===== src/rtl/imem_loader_pkg.sv =====
// rtl/imem_loader_pkg.sv - shared state encoding and frame constants for the instruction-memory loader
// Contents:
//   state_t       loader FSM states, IDLE..ERR
//   SYNC_BYTE     frame start marker
//   takes_bytes() 1 for the states in which a stream byte may be accepted
package imem_loader_pkg;

  typedef enum logic [3:0] {
    ST_IDLE,
    ST_SYNC,
    ST_LEN_LO,
    ST_LEN_HI,
    ST_DATA,
    ST_WRITE,
    ST_CHK,
    ST_DONE,
    ST_ERR
  } state_t;

  localparam logic [7:0] SYNC_BYTE = 8'hA5;

  function automatic logic takes_bytes(input state_t s);
    return (s == ST_SYNC) || (s == ST_LEN_LO) || (s == ST_LEN_HI) ||
           (s == ST_DATA) || (s == ST_CHK);
  endfunction

endpackage


===== src/rtl/imem_word_packer.sv =====
// rtl/imem_word_packer.sv - packs a byte stream into 32-bit little-endian words
// Ports:
//   clk, rst         clock, asynchronous active-high reset
//   clear            restart packing at lane 0 (wins over byte_en)
//   byte_en          byte_in is consumed this cycle
//   byte_in[7:0]     incoming byte, stored into the current lane
//   word_full        1 while the byte completing a word is being consumed
//   word[31:0]       packed word, including the byte being consumed this cycle
module imem_word_packer
  import imem_loader_pkg::*;
(
  input  logic        clk,
  input  logic        rst,
  input  logic        clear,
  input  logic        byte_en,
  input  logic [7:0]  byte_in,
  output logic        word_full,
  output logic [31:0] word
);

  logic [1:0]  byte_idx_q, byte_idx_d;
  logic [31:0] lanes_q, lanes_d;

  always_comb begin
    byte_idx_d = byte_idx_q;
    lanes_d    = lanes_q;
    if (clear) begin
      byte_idx_d = '0;
      lanes_d    = '0;
    end else if (byte_en) begin
      lanes_d[{byte_idx_q, 3'b000} +: 8] = byte_in;
      byte_idx_d = byte_idx_q + 2'd1;
    end
  end

  // Word is presented combinationally so the loader can register it on the
  // same edge that accepts the last byte, giving a one-cycle write latency.
  assign word_full = byte_en && !clear && (byte_idx_q == 2'd3);
  assign word      = lanes_d;

  always_ff @(posedge clk or posedge rst) begin
    if (rst) begin
      byte_idx_q <= '0;
      lanes_q    <= '0;
    end else begin
      byte_idx_q <= byte_idx_d;
      lanes_q    <= lanes_d;
    end
  end

endmodule


===== src/rtl/imem_loader.sv =====
// rtl/imem_loader.sv - framed byte-stream loader that writes InstructionMemory and holds the CPU until verified
// Ports:
//   clk, reset            clock, asynchronous active-high reset
//   start                 begin a load (honoured in IDLE, DONE, ERR)
//   byte_valid/byte_data  stream byte offered by the source
//   byte_ready            byte accepted this cycle when byte_valid is also high
//   im_we/im_addr/im_wdata instruction-memory write port, byte address = word_index*4
//   cpu_hold              1 holds the CPU (pc and register file) in reset
//   done / error          image verified / length or checksum failure
//   words_loaded          words written in the current load
// Frame: A5 | LEN lo | LEN hi | 4*N data bytes, LSB first | CHK (XOR of LEN and data bytes)
module imem_loader
  import imem_loader_pkg::*;
#(
  parameter int unsigned TAM   = 1023,
  parameter int unsigned LEN_W = 16
) (
  input  logic             clk,
  input  logic             reset,
  input  logic             start,
  input  logic             byte_valid,
  input  logic [7:0]       byte_data,
  output logic             byte_ready,
  output logic             im_we,
  output logic [31:0]      im_addr,
  output logic [31:0]      im_wdata,
  output logic             cpu_hold,
  output logic             done,
  output logic             error,
  output logic [LEN_W-1:0] words_loaded
);

  state_t             state_q, state_d;
  logic [LEN_W-1:0]   len_q, len_d;
  logic [LEN_W-1:0]   wl_q, wl_d;
  logic [7:0]         chk_q, chk_d;
  logic [31:0]        im_addr_q, im_addr_d;
  logic [31:0]        im_wdata_q, im_wdata_d;

  logic               xfer;
  logic               pack_clear;
  logic               pack_en;
  logic               word_full;
  logic [31:0]        pack_word;

  imem_word_packer u_packer (
    .clk       (clk),
    .rst       (reset),
    .clear     (pack_clear),
    .byte_en   (pack_en),
    .byte_in   (byte_data),
    .word_full (word_full),
    .word      (pack_word)
  );

  assign byte_ready = takes_bytes(state_q);
  assign xfer       = byte_valid && byte_ready;

  always_comb begin
    state_d    = state_q;
    len_d      = len_q;
    wl_d       = wl_q;
    chk_d      = chk_q;
    im_addr_d  = im_addr_q;
    im_wdata_d = im_wdata_q;
    pack_clear = 1'b0;
    pack_en    = 1'b0;

    case (state_q)
      ST_IDLE, ST_DONE, ST_ERR: begin
        if (start) begin
          state_d    = ST_SYNC;
          len_d      = '0;
          wl_d       = '0;
          chk_d      = '0;
          pack_clear = 1'b1;
        end
      end

      ST_SYNC: begin
        if (xfer && (byte_data == SYNC_BYTE)) state_d = ST_LEN_LO;
      end

      ST_LEN_LO: begin
        if (xfer) begin
          len_d[7:0] = byte_data;
          chk_d      = chk_q ^ byte_data;
          state_d    = ST_LEN_HI;
        end
      end

      ST_LEN_HI: begin
        if (xfer) begin
          len_d[15:8] = byte_data;
          chk_d       = chk_q ^ byte_data;
          pack_clear  = 1'b1;
          if ({{(32-LEN_W){1'b0}}, len_d} > TAM + 1) state_d = ST_ERR;
          else if (len_d == '0)                      state_d = ST_CHK;
          else                                       state_d = ST_DATA;
        end
      end

      ST_DATA: begin
        if (xfer) begin
          pack_en = 1'b1;
          chk_d   = chk_q ^ byte_data;
          if (word_full) begin
            // Address and data are captured here and held until the next word.
            im_addr_d  = {{(30-LEN_W){1'b0}}, wl_q, 2'b00};
            im_wdata_d = pack_word;
            state_d    = ST_WRITE;
          end
        end
      end

      ST_WRITE: begin
        wl_d    = wl_q + 1'b1;
        state_d = (wl_d == len_q) ? ST_CHK : ST_DATA;
      end

      ST_CHK: begin
        if (xfer) state_d = (byte_data == chk_q) ? ST_DONE : ST_ERR;
      end

      default: state_d = ST_IDLE;
    endcase
  end

  always_ff @(posedge clk or posedge reset) begin
    if (reset) begin
      state_q    <= ST_IDLE;
      len_q      <= '0;
      wl_q       <= '0;
      chk_q      <= '0;
      im_addr_q  <= '0;
      im_wdata_q <= '0;
    end else begin
      state_q    <= state_d;
      len_q      <= len_d;
      wl_q       <= wl_d;
      chk_q      <= chk_d;
      im_addr_q  <= im_addr_d;
      im_wdata_q <= im_wdata_d;
    end
  end

  // Status outputs decode straight from the state register, so the hold
  // reasserts on the same edge that a restart leaves DONE.
  assign im_we        = (state_q == ST_WRITE);
  assign im_addr      = im_addr_q;
  assign im_wdata     = im_wdata_q;
  assign done         = (state_q == ST_DONE);
  assign error        = (state_q == ST_ERR);
  assign cpu_hold     = (state_q != ST_DONE);
  assign words_loaded = wl_q;

endmodule

===== config.mk =====
export PLATFORM = ihp-sg13g2
export DESIGN_NAME = imem_loader
export DESIGN_NICKNAME = d
export VERILOG_FILES = /design/src/rtl/imem_loader_pkg.sv /design/src/rtl/imem_word_packer.sv /design/src/rtl/imem_loader.sv
export SDC_FILE = /design/constraint.sdc
export NUM_CORES = 1
export LEC_CHECK = 0
export ABC_CLOCK_PERIOD_IN_PS = 4700
export BUFFER_PORTS_ARGS = -buffer_cell sg13g2_buf_4
export CORE_ASPECT_RATIO = 2
export CORE_MARGIN = 25
export CORE_UTILIZATION = 57
export CTS_CLUSTER_SIZE = 5
export DETAILED_ROUTE_END_ITERATION = 6
export HOLD_SLACK_MARGIN = 0.15
export PLACE_DENSITY = 0.81
export SYNTH_ARGS = -nofsm -noshare
export SYNTH_HDL_FRONTEND = slang
export SYNTH_HIERARCHICAL = 1
export SYNTH_SLANG_ARGS = --single-unit

===== constraint.sdc =====
create_clock -name clk -period 4.7 [get_ports clk]
set_clock_uncertainty 0.05 [all_clocks]
set_input_delay 0.705 -clock clk [delete_from_list [all_inputs] [get_ports clk]]
set_output_delay 0.705 -clock clk [all_outputs]
set_load 0.02 [all_outputs]

==> summary.txt, run 1 <==
PortBufs = 80
Pwr dens = 283 nW/um2
Worst setup EP type = output port
Sequential cell fraction of total power = 45.2%
Die area = 37900 um2
Final worst path period share = 53.4%
Measured slew at the worst slew-check pin = 0.735 ns
Synth area leaders = dfrbpq_1 53%, mux2_1 12%, o21ai_1 4.9%
Vias in the first global route = 5095
Hold Violations, Final = 0
Maximum fanout along the worst path = 8
CTS buffer count = 49
Critical path class = register to output port
XOR/XNOR Fraction of Synth Area = 3.13%
Layout Nets = 793
CTS resizes = 0
I/O Pins = 97
Final setup viols = 0
Layout area overhead = 22.6%
Yosys top cell area share = 53.3%
Gate power share = 19.5%
Worst path required time = 3.94 ns
Pin count of the biggest net entering global routing = 17
Metal4 WL post-DR = 1.30 mm
Row count = 52
Yosys cell types = 33
Avg WL per Cell = 30.6 um
Sequential share of the synthesized area = 53.3%
Ratio of cells with drive above 1 in the final layout = 17.2%
Fmax = 398 MHz
First-pass GRT wire length = 36.8 mm
Mux cell area share after synthesis = 11.7%
H-tree depth = 5
Yosys Warn Count = 4
Tap cell count = 0
Remaining DRCs = 0
Largest family of logic cells by synthesized area = simple AND/OR/NAND/NOR gates
Multi-input gate area = 4670 um2
Period minus WS final = 2.51 ns
Drt first pass iters = 4
Clk buf depth = 3
Initial Utilization = 58.8%
Setup TNS = 0 ns
Reg clk slew, reported paths = 0.02 ns
Synth Cell Area = 11600 um2
Total power = 0.00401 W
P_leak = 468 nW
Diode count = 0
Cell taking the most area after synthesis = dfrbpq_1
Clk Latency, worst-skew pair = 0.37 ns
Initial detailed-routing violation count = 473
DR top layer = Metal4
Sink Count = 126
Fill count = 819
Sw frac = 23.7%
Core Region = 19700 um2
Root Driver = buf_8
Total number of vias = 5188
Most used cells in the layout excluding fill and tap cells = 126 x dfrbpq_1, 80 x buf_4, 75 x mux2_1
Commonest non-fill, non-tap cell in the layout = dfrbpq_1
Pins over their fanout limit = 1
Gp weighted congestion = 0.530
Net switching power = 0.000953 W
Synth Instances = 646
Global route overflow = 0
Max-cap violations = 0
Post-synthesis compound-gate area fraction = 9.49%
Via density = 6.64
Gr usage total = 8.78%
FF/Latch Area = 6170 um2
DIE HEIGHT = 252 um
Post-CTS setup buffers = 0
Slew headroom = 70.7%
Syn_area_per_cell = 17.9 um2
WL final = 23.9 mm
Initial antenna violation count = 0
Min-Delay Path Class = register to register
WL Metal2 = 13.2 mm
Metal3 WL = 9.39 mm
Post-synthesis simple-gate area fraction = 15.9%
RSZ-0062 raised after global routing = no
Outcome = finished with violations
CTS tree = done
ANT nets after route = 0
CP Data Arrival Time = 1.76 ns
Failing checks = fanout limit
Hold buffers post-CTS = 0
Die width = 151 um
Worst VDD drop = 0.00302 V
Slew Limit Fails = 0
Hpwl dp = 17.6 mm
Crit start category = register
Clk network pwr share = 35.3%
Internal = 0.00306 W
Ys flop type = dfrbpq_1
Synth Register Bits = 126
-- per-layer routing --
metal | track usage, % | vias up
Metal2 | 24.2 | 2440
Metal3 | 11.9 | 219
Metal5 | 0 | -
Metal1 | - | 2529
Metal4 | 0.460 | 0
-- stage by stage --
| stage | cell area, um2 | hold slack, ns | util [%] | cells | setup slack, ns |
|---|---|---|---|---|---|
| after floorplan | 11700 | 0.220 | - | 661 | 2.15 |
| after global placement | 12700 | 0.232 | 64.3 | 730 | 2.29 |
| after detailed placement | 12700 | 0.248 | 64.3 | 730 | 2.21 |
| after CTS | 14200 | 0.256 | 72.0 | 781 | 2.19 |
| after global routing | 14200 | 0.274 | 72.0 | 781 | 2.03 |
| final | 14200 | 0.256 | 72.0 | 781 | 2.19 |
-- sequential cells by signal (all words and copies together), names as in the netlist --
name and cells:
im_wdata 32, u_packer/lanes_q 32, im_addr 16, len_q 16, words_loaded 16, chk_q 8, state_q 4, u_packer/byte_idx_q 2
-- cells by family after synthesis --
family                    count (synthesis)
other                                     1
and+or+nand+nor                         210
buffers and inverters                    95
DFF                                     126
xor gates and xnor gates                 25
AOI/OAI and AO/OA                       114
muxes                                    75
-- synthesized netlist by cell type, drive strengths merged (5+ instances only) --
cell / instances
nor3: 10
xnor2: 11
buf: 71
nand2b: 12
a22oi: 16
nand3: 16
and2: 10
a21oi: 27
mux2: 75
nand2: 65
nor2: 23
inv: 24
xor2: 14
nand3b: 5
a21o: 7
nor4: 9
or2: 6
nor2b: 42
dfrbpq: 126
o21ai: 63
nand4: 5
-- worst paths after layout --
| check | from | endpoint | slack (ns) | cells past startpoint |
|---|---|---|---|---|
| worst max-delay path | state_q[2] | im_we | 2.19 | 7 |
| worst max register to register | state_q[0] | im_addr[16] | 2.22 | 11 |
| min in group asynchronous | reset | im_wdata[26] | 0.63 | 2 |
| worst min register to register | chk_q[6] | chk_q[6] | 0.26 | 2 |
| worst min-delay path | chk_q[6] | chk_q[6] | 0.26 | 2 |
| max in group asynchronous | reset | im_addr[9] | 2.97 | 6 |
-- cell type report --
class                   instances  share of cell area (%)
flip-flops and latches        126                    43.5
clock inverters                 2                  0.0767
tie cells                      16                   0.818
repair buffers                140                    11.2
inverters                      24                   0.920
clock buffers                  49                    10.6
multi-input cells             424                    32.9
-- critical path, cell delays in order, from the launching register on --
cell and delay [ns]:
dfrbpq_1 0.18, buf_1 0.15, buf_1 0.16, nor2b_1 0.18
nand2_1 0.19, inv_1 0.15, buf_1 0.20, buf_4 0.16
-- power by group through the flow --
stage	clock [W]	sequential, W	combinational (W)
after floorplan	0	0.00180	0.000597
after global placement	0	0.00182	0.000741
after detailed placement	0	0.00182	0.000766
after CTS	0.00142	0.00181	0.000776
after global routing	0.00148	0.00183	0.000859
final	0.00142	0.00181	0.000784
No activity file was read; power rests on OpenSTA's default activity.
==> run 2, diff against run 1 <==
--- a/config.mk
+++ b/config.mk
@@ -5,7 +5,8 @@
 export SDC_FILE = /design/constraint.sdc
 export NUM_CORES = 1
 export LEC_CHECK = 0
-export ABC_CLOCK_PERIOD_IN_PS = 4700
+export ABC_AREA = 1
+export ABC_CLOCK_PERIOD_IN_PS = 2450
 export BUFFER_PORTS_ARGS = -buffer_cell sg13g2_buf_4
 export CORE_ASPECT_RATIO = 2
 export CORE_MARGIN = 25
@@ -13,7 +14,7 @@
 export CTS_CLUSTER_SIZE = 5
 export DETAILED_ROUTE_END_ITERATION = 6
 export HOLD_SLACK_MARGIN = 0.15
-export PLACE_DENSITY = 0.81
+export PLACE_DENSITY = 0.82
 export SYNTH_ARGS = -nofsm -noshare
 export SYNTH_HDL_FRONTEND = slang
 export SYNTH_HIERARCHICAL = 1
==> constraint.sdc (replaced) <==
create_clock -name clk -period 2.45 [get_ports clk]
set_clock_uncertainty 0.05 [all_clocks]
set_input_delay 0.3675 -clock clk [delete_from_list [all_inputs] [get_ports clk]]
set_output_delay 0.3675 -clock clk [all_outputs]
set_load 0.02 [all_outputs]
==> run 2 against run 1 <==
The run still ends with fanout limit unresolved. Cell area shrank 1.6%. Sequential power rose by 100%. Setup slack lost 1.9 ns.
==> summary.txt, run 2 <==
H-tree depth = 5
Setup TNS = 0 ns
Pin count of the biggest net entering global routing = 17
Layout Nets = 845
Net switching power = 0.00198 W
Ratio of cells with drive above 1 in the final layout = 17.9%
Hold Violations, Final = 0
I/O Pins = 97
Slew Limit Fails = 0
Top delay family on crit path = buffers and inverters
First-pass GRT wire length = 35.7 mm
CTS resizes = 0
CTS tree = done
Gr usage total = 8.78%
Slew headroom = 83.0%
Core Region = 18900 um2
Hpwl dp = 17.3 mm
Yosys cell types = 32
Initial Utilization = 58.6%
Measured slew at the worst slew-check pin = 0.426 ns
Metal4 WL post-DR = 1.52 mm
RSZ-0062 raised after global routing = no
Internal = 0.00593 W
CP Data Arrival Time = 2.37 ns
Root Driver = buf_8
Synth Register Bits = 126
Worst VDD drop = 0.00676 V
Yosys top cell area share = 55.8%
WL final = 23.2 mm
Commonest non-fill, non-tap cell in the layout = nand2_1
Final setup viols = 0
Drt first pass iters = 5
Sequential share of the synthesized area = 55.8%
Worst setup EP type = register
DIE HEIGHT = 247 um
ANT nets after route = 0
Yosys Warn Count = 4
Row count = 51
Total power = 0.00791 W
Pwr dens = 566 nW/um2
Vias in the first global route = 5078
Cell taking the most area after synthesis = dfrbpq_1
Metal3 WL = 8.62 mm
Cells along the critical path = inv_1 > nor2_1 > inv_1 > nor2_1 > a21oi_1 > inv_1 > nand2_1 > o21ai_1 > buf_1 > inv_1 > buf_1 > buf_1 > nand3_1 > nand2_1 > mux2_1
CP Buf/Inv Count = 7
Critical path class = register to register
Fmax = 460 MHz
Synth area leaders = dfrbpq_1 56%, nand2_1 8.5%, nand3_1 6.6%
Outcome = finished with violations
Die width = 148 um
Most used cells in the layout excluding fill and tap cells = 130 x nand2_1, 126 x dfrbpq_1, 80 x nand3_1, 80 x buf_4, 73 x inv_1
Most common cell in the netlist = nand2_1
Global route overflow = 0
P_leak = 432 nW
Total number of vias = 5194
Crit start category = register
Min-Delay Path Class = primary input to register
Final worst path period share = 88.8%
Via density = 6.24
Ys flop type = dfrbpq_1
Diode count = 0
CTS buffer count = 49
Reg clk slew, reported paths = 0.02 ns
Synth Instances = 671
Post-synth top cells = 130 x nand2_1, 126 x dfrbpq_1, 80 x nand3_1, 71 x inv_1, 57 x o21ai_1
Synth Cell Area = 11100 um2
Failing checks = fanout limit
Remaining DRCs = 0
Clk network pwr share = 34.0%
Maximum fanout along the worst path = 8
Max-cap violations = 0
Layout area overhead = 26.4%
Gp weighted congestion = 0.550
CP max stage cell = buf_1
Tap cell count = 0
Pins over their fanout limit = 1
PortBufs = 80
Clk buf depth = 3
Avg WL per Cell = 27.8 um
Die area = 36700 um2
Initial detailed-routing violation count = 335
Syn_area_per_cell = 16.5 um2
Sw frac = 25.0%
Cell seen most often among critical-path stages = inv_1
Worst path required time = 2.65 ns
Period minus WS final = 2.18 ns
CP peak stage delay = 0.20 ns
Initial antenna violation count = 0
Sink Count = 126
Clk Latency, worst-skew pair = 0.37 ns
Sequential cell fraction of total power = 45.7%
WL Metal2 = 13.0 mm
Gate power share = 20.3%
-- run 2: stage by stage --
step                cells  cell area, um2  hold WS [ns]  setup WS, ns  util [%]
floorplan             686           11200         0.229         0.236         -
global placement      776           12400         0.230         0.402      65.5
detailed placement    776           12400         0.233         0.317      65.5
CTS                   827           13900         0.154         0.289      73.5
global route          833           14000         0.191        0.0567      74.0
finish                833           14000         0.188         0.274      74.0
-- run 2: tightest hold or removal path, cell delays in order --
cell     delay (ns)
buf_4          0.09
nand3_1        0.05
o21ai_1        0.05
-- run 2: metal layers --
metal | share of wire [%] | global-route usage (%)
Metal2 | 56 | 24.0
Metal3 | 37 | 11.4
Metal4 | 6.5 | 1.12
Metal5 | 0.18 | 0
-- run 2: kinds of logic (layout without fill, tap and decap cells) --
family | after synthesis | count (layout) | share of synthesized area (%)
AO/OA/AOI/OAI | 70 | 70 | 5.96
multiplexers | 33 | 33 | 5.42
flip-flops | 126 | 126 | 55.8
XOR/XNOR | 21 | 21 | 2.76
buffers and inverters | 120 | 267 | 7.34
AND/OR/NAND/NOR | 300 | 300 | 22.6
other | 1 | 16 | 0.0657
-- run 2: final timing paths --
check / start / to / slack [ns] / cells past startpoint
min: byte_data[0] / len_q[8] / 0.19 / 3
min in group asynchronous: reset / u_packer/lanes_q[12] / 0.27 / 2
max reg2reg: state_q[2] / im_wdata[13] / 0.27 / 15
max: state_q[2] / im_wdata[13] / 0.27 / 15
max in group asynchronous: reset / chk_q[2] / 1.46 / 4
min reg2reg: im_addr[14] / im_addr[14] / 0.24 / 2
-- run 2: what timing repair did --
action,in CTS,in global routing
setup buffers,0,0
hold buffers,0,6
hold endpoints to repair,0,6
-- run 2: layout make-up --
cell class | count | area (um2)
flip-flops and latches | 126 | 6170
fillers | 756 | 4900
multi-input cells | 424 | 4060
repair buffers | 144 | 1720
clock buffers | 49 | 1500
inverters | 72 | 394
tie cells | 16 | 116
clock inverters | 2 | 10.9
-- run 2: power by group through the flow --
stage / sequential [W] / clock, W / combinational, W
after floorplan: 0.00362 / 0 / 0.00110
after global placement: 0.00361 / 0 / 0.00151
after detailed placement: 0.00363 / 0 / 0.00157
after CTS: 0.00362 / 0.00270 / 0.00159
after global routing: 0.00365 / 0.00281 / 0.00178
final: 0.00362 / 0.00269 / 0.00161
==> run 3, diff against run 2 <==
--- a/config.mk
+++ b/config.mk
@@ -11,6 +11,7 @@
 export CORE_ASPECT_RATIO = 2
 export CORE_MARGIN = 25
 export CORE_UTILIZATION = 57
+export CTS_BUF_LIST = sg13g2_buf_2
 export CTS_CLUSTER_SIZE = 5
 export DETAILED_ROUTE_END_ITERATION = 6
 export HOLD_SLACK_MARGIN = 0.15
==> run 3 against run 2 <==
The flow still finishes with violations (fanout limit). Sequential cell count did not move. Total power fell by 23%. Die area did not move. Non-clock buffer count rose by 2. Wire length fell by 4.9%. Cell count rose by 0.24%. First-iteration DRC count fell by 13%. Count of clock-buffer cells in the layout did not move. Via count fell by 2.0%. Largest cell class unchanged. Sequential share of layout area rose by 3.5 points. Sequential power barely moved. Highest routed layer unchanged.
==> summary.txt, run 3 (synthesis gave the netlist of run 2 again) <==
RSZ-0062 raised after global routing = no
First-pass GRT wire length = 34.5 mm
Pin count of the biggest net entering global routing = 17
Initial detailed-routing violation count = 292
Sw frac = 27.9%
R2R Setup Slk = 0.28 ns
Pwr dens = 469 nW/um2
R2r endpoint = im_wdata[13]
Max-cap violations = 0
Global route overflow = 0
Final core utilization = 68.6%
CTS tree = done
DP Worst Slack = 0.317 ns
Worst setup EP type = register
Layout Nets = 847
Row count = 51
Clk Latency, worst-skew pair = 0.42 ns
Gr usage total = 8.43%
Reg2reg start = state_q[2]
CP max stage cell = dfrbpq_1
Total number of vias = 5088
Cells along the critical path = inv_1 > nor2_1 > inv_1 > nor2_1 > a21oi_1 > inv_1 > nand2_1 > o21ai_1 > buf_1 > inv_1 > buf_1 > buf_1 > nand3_1 > nand2_1 > mux2_1
Final setup viols = 0
ANT nets after route = 0
Diode count = 0
Final worst path period share = 88.4%
Worst VDD drop = 0.00578 V
Commonest non-fill, non-tap cell in the layout = nand2_1
CP Data Arrival Time = 2.42 ns
Clk buf depth = 3
Drt first pass iters = 5
Gp weighted congestion = 0.550
Period minus WS final = 2.17 ns
Avg WL per Cell = 26.4 um
Sink Count = 126
CTS resizes = 0
Most used cells in the layout excluding fill and tap cells = 130 x nand2_1, 126 x dfrbpq_1, 80 x nand3_1, 80 x buf_4, 73 x inv_1
Fmax = 462 MHz
WL final = 22.0 mm
Fill count = 867
P_leak = 456 nW
Initial antenna violation count = 0
Tap cell count = 0
Worst path required time = 2.70 ns
Vias in the first global route = 5044
Die area = 36700 um2
Net switching power = 0.00169 W
Final setup margin = 0.283 ns
Die width = 148 um
Reg2reg path depth = 15
Reg clk slew, reported paths = 0.05 ns
I/O Pins = 97
Measured slew at the worst slew-check pin = 0.412 ns
Core Region = 18900 um2
Outcome = finished with violations
Via density = 6.09
DIE HEIGHT = 247 um
CTS buffer count = 49
CP Buf/Inv Count = 7
Clk network pwr share = 14.6%
H-tree depth = 5
Critical path class = register to register
Maximum fanout along the worst path = 8
Failing checks = fanout limit
Layout area overhead = 17.2%
Crit start category = register
Hpwl dp = 17.3 mm
Root Driver = buf_2
Slew headroom = 83.6%
Initial Utilization = 58.6%
Remaining DRCs = 0
Hold_ws = 0.200 ns
CP peak stage delay = 0.20 ns
Setup TNS = 0 ns
Top delay family on crit path = buffers and inverters
PortBufs = 80
Hold Violations, Final = 0
Pins over their fanout limit = 1
Gate power share = 26.3%
Ratio of cells with drive above 1 in the final layout = 17.8%
Cell seen most often among critical-path stages = inv_1
Min-Delay Path Class = primary input to asynchronous set/reset pin
Internal = 0.00437 W
Sequential cell fraction of total power = 59.2%
Slew Limit Fails = 0
run 3: worst max path at each step:
| stage | depth (start not counted) | endpoint | start |
|---|---|---|---|
| 2_1_floorplan | 1 | chk_q[0] | reset |
| 3_3_place_gp | 15 | im_wdata[13] | state_q[2] |
| 3_5_place_dp | 15 | im_wdata[13] | state_q[2] |
| 4_1_cts | 15 | im_wdata[13] | state_q[2] |
| 5_1_grt | 15 | im_wdata[13] | state_q[2] |
| 6_report | 15 | im_wdata[13] | state_q[2] |
run 3: cell type report:
cell class	instances	area, um2	area share [%]
Multi-Input combinational cell	424	4060	31.4
Clock inverter	2	10.9	0.0841
Tie cell	16	116	0.897
Sequential cell	126	6170	47.7
Clock buffer	49	445	3.43
Inverter	72	394	3.04
Timing Repair Buffer	146	1750	13.5
run 3: what timing repair did:
| action | CTS | global route |
|---|---|---|
| setup buffers | 0 | 0 |
| hold buffers | 8 | 0 |
| endpoints found under the hold margin | 19 | 0 |
run 3: per-stage QoR:
stage	std cells	area [um2]	power [W]
after floorplan	686	11200	0.00472
after global placement	776	12400	0.00512
after detailed placement	776	12400	0.00520
after CTS	835	12900	0.00607
after global routing	835	12900	0.00639
final	835	12900	0.00607
run 3: per-layer routing:
layer   GRT usage [%]  wire (um)  vias to the layer above
Metal2           22.7      11900                     2314
Metal4           1.31       1750                        2
Metal1              -          -                     2572
Metal5              0         32                        -
Metal3           11.1       8370                      200
run 3: power by group through the flow:
stage	sequential [W]	clock, W	combinational (W)
6_report	0.00359	0.000883	0.00159
5_1_grt	0.00362	0.000996	0.00177
4_1_cts	0.00359	0.000890	0.00159
3_5_place_dp	0.00363	0	0.00157
3_3_place_gp	0.00361	0	0.00151
2_1_floorplan	0.00362	0	0.00110
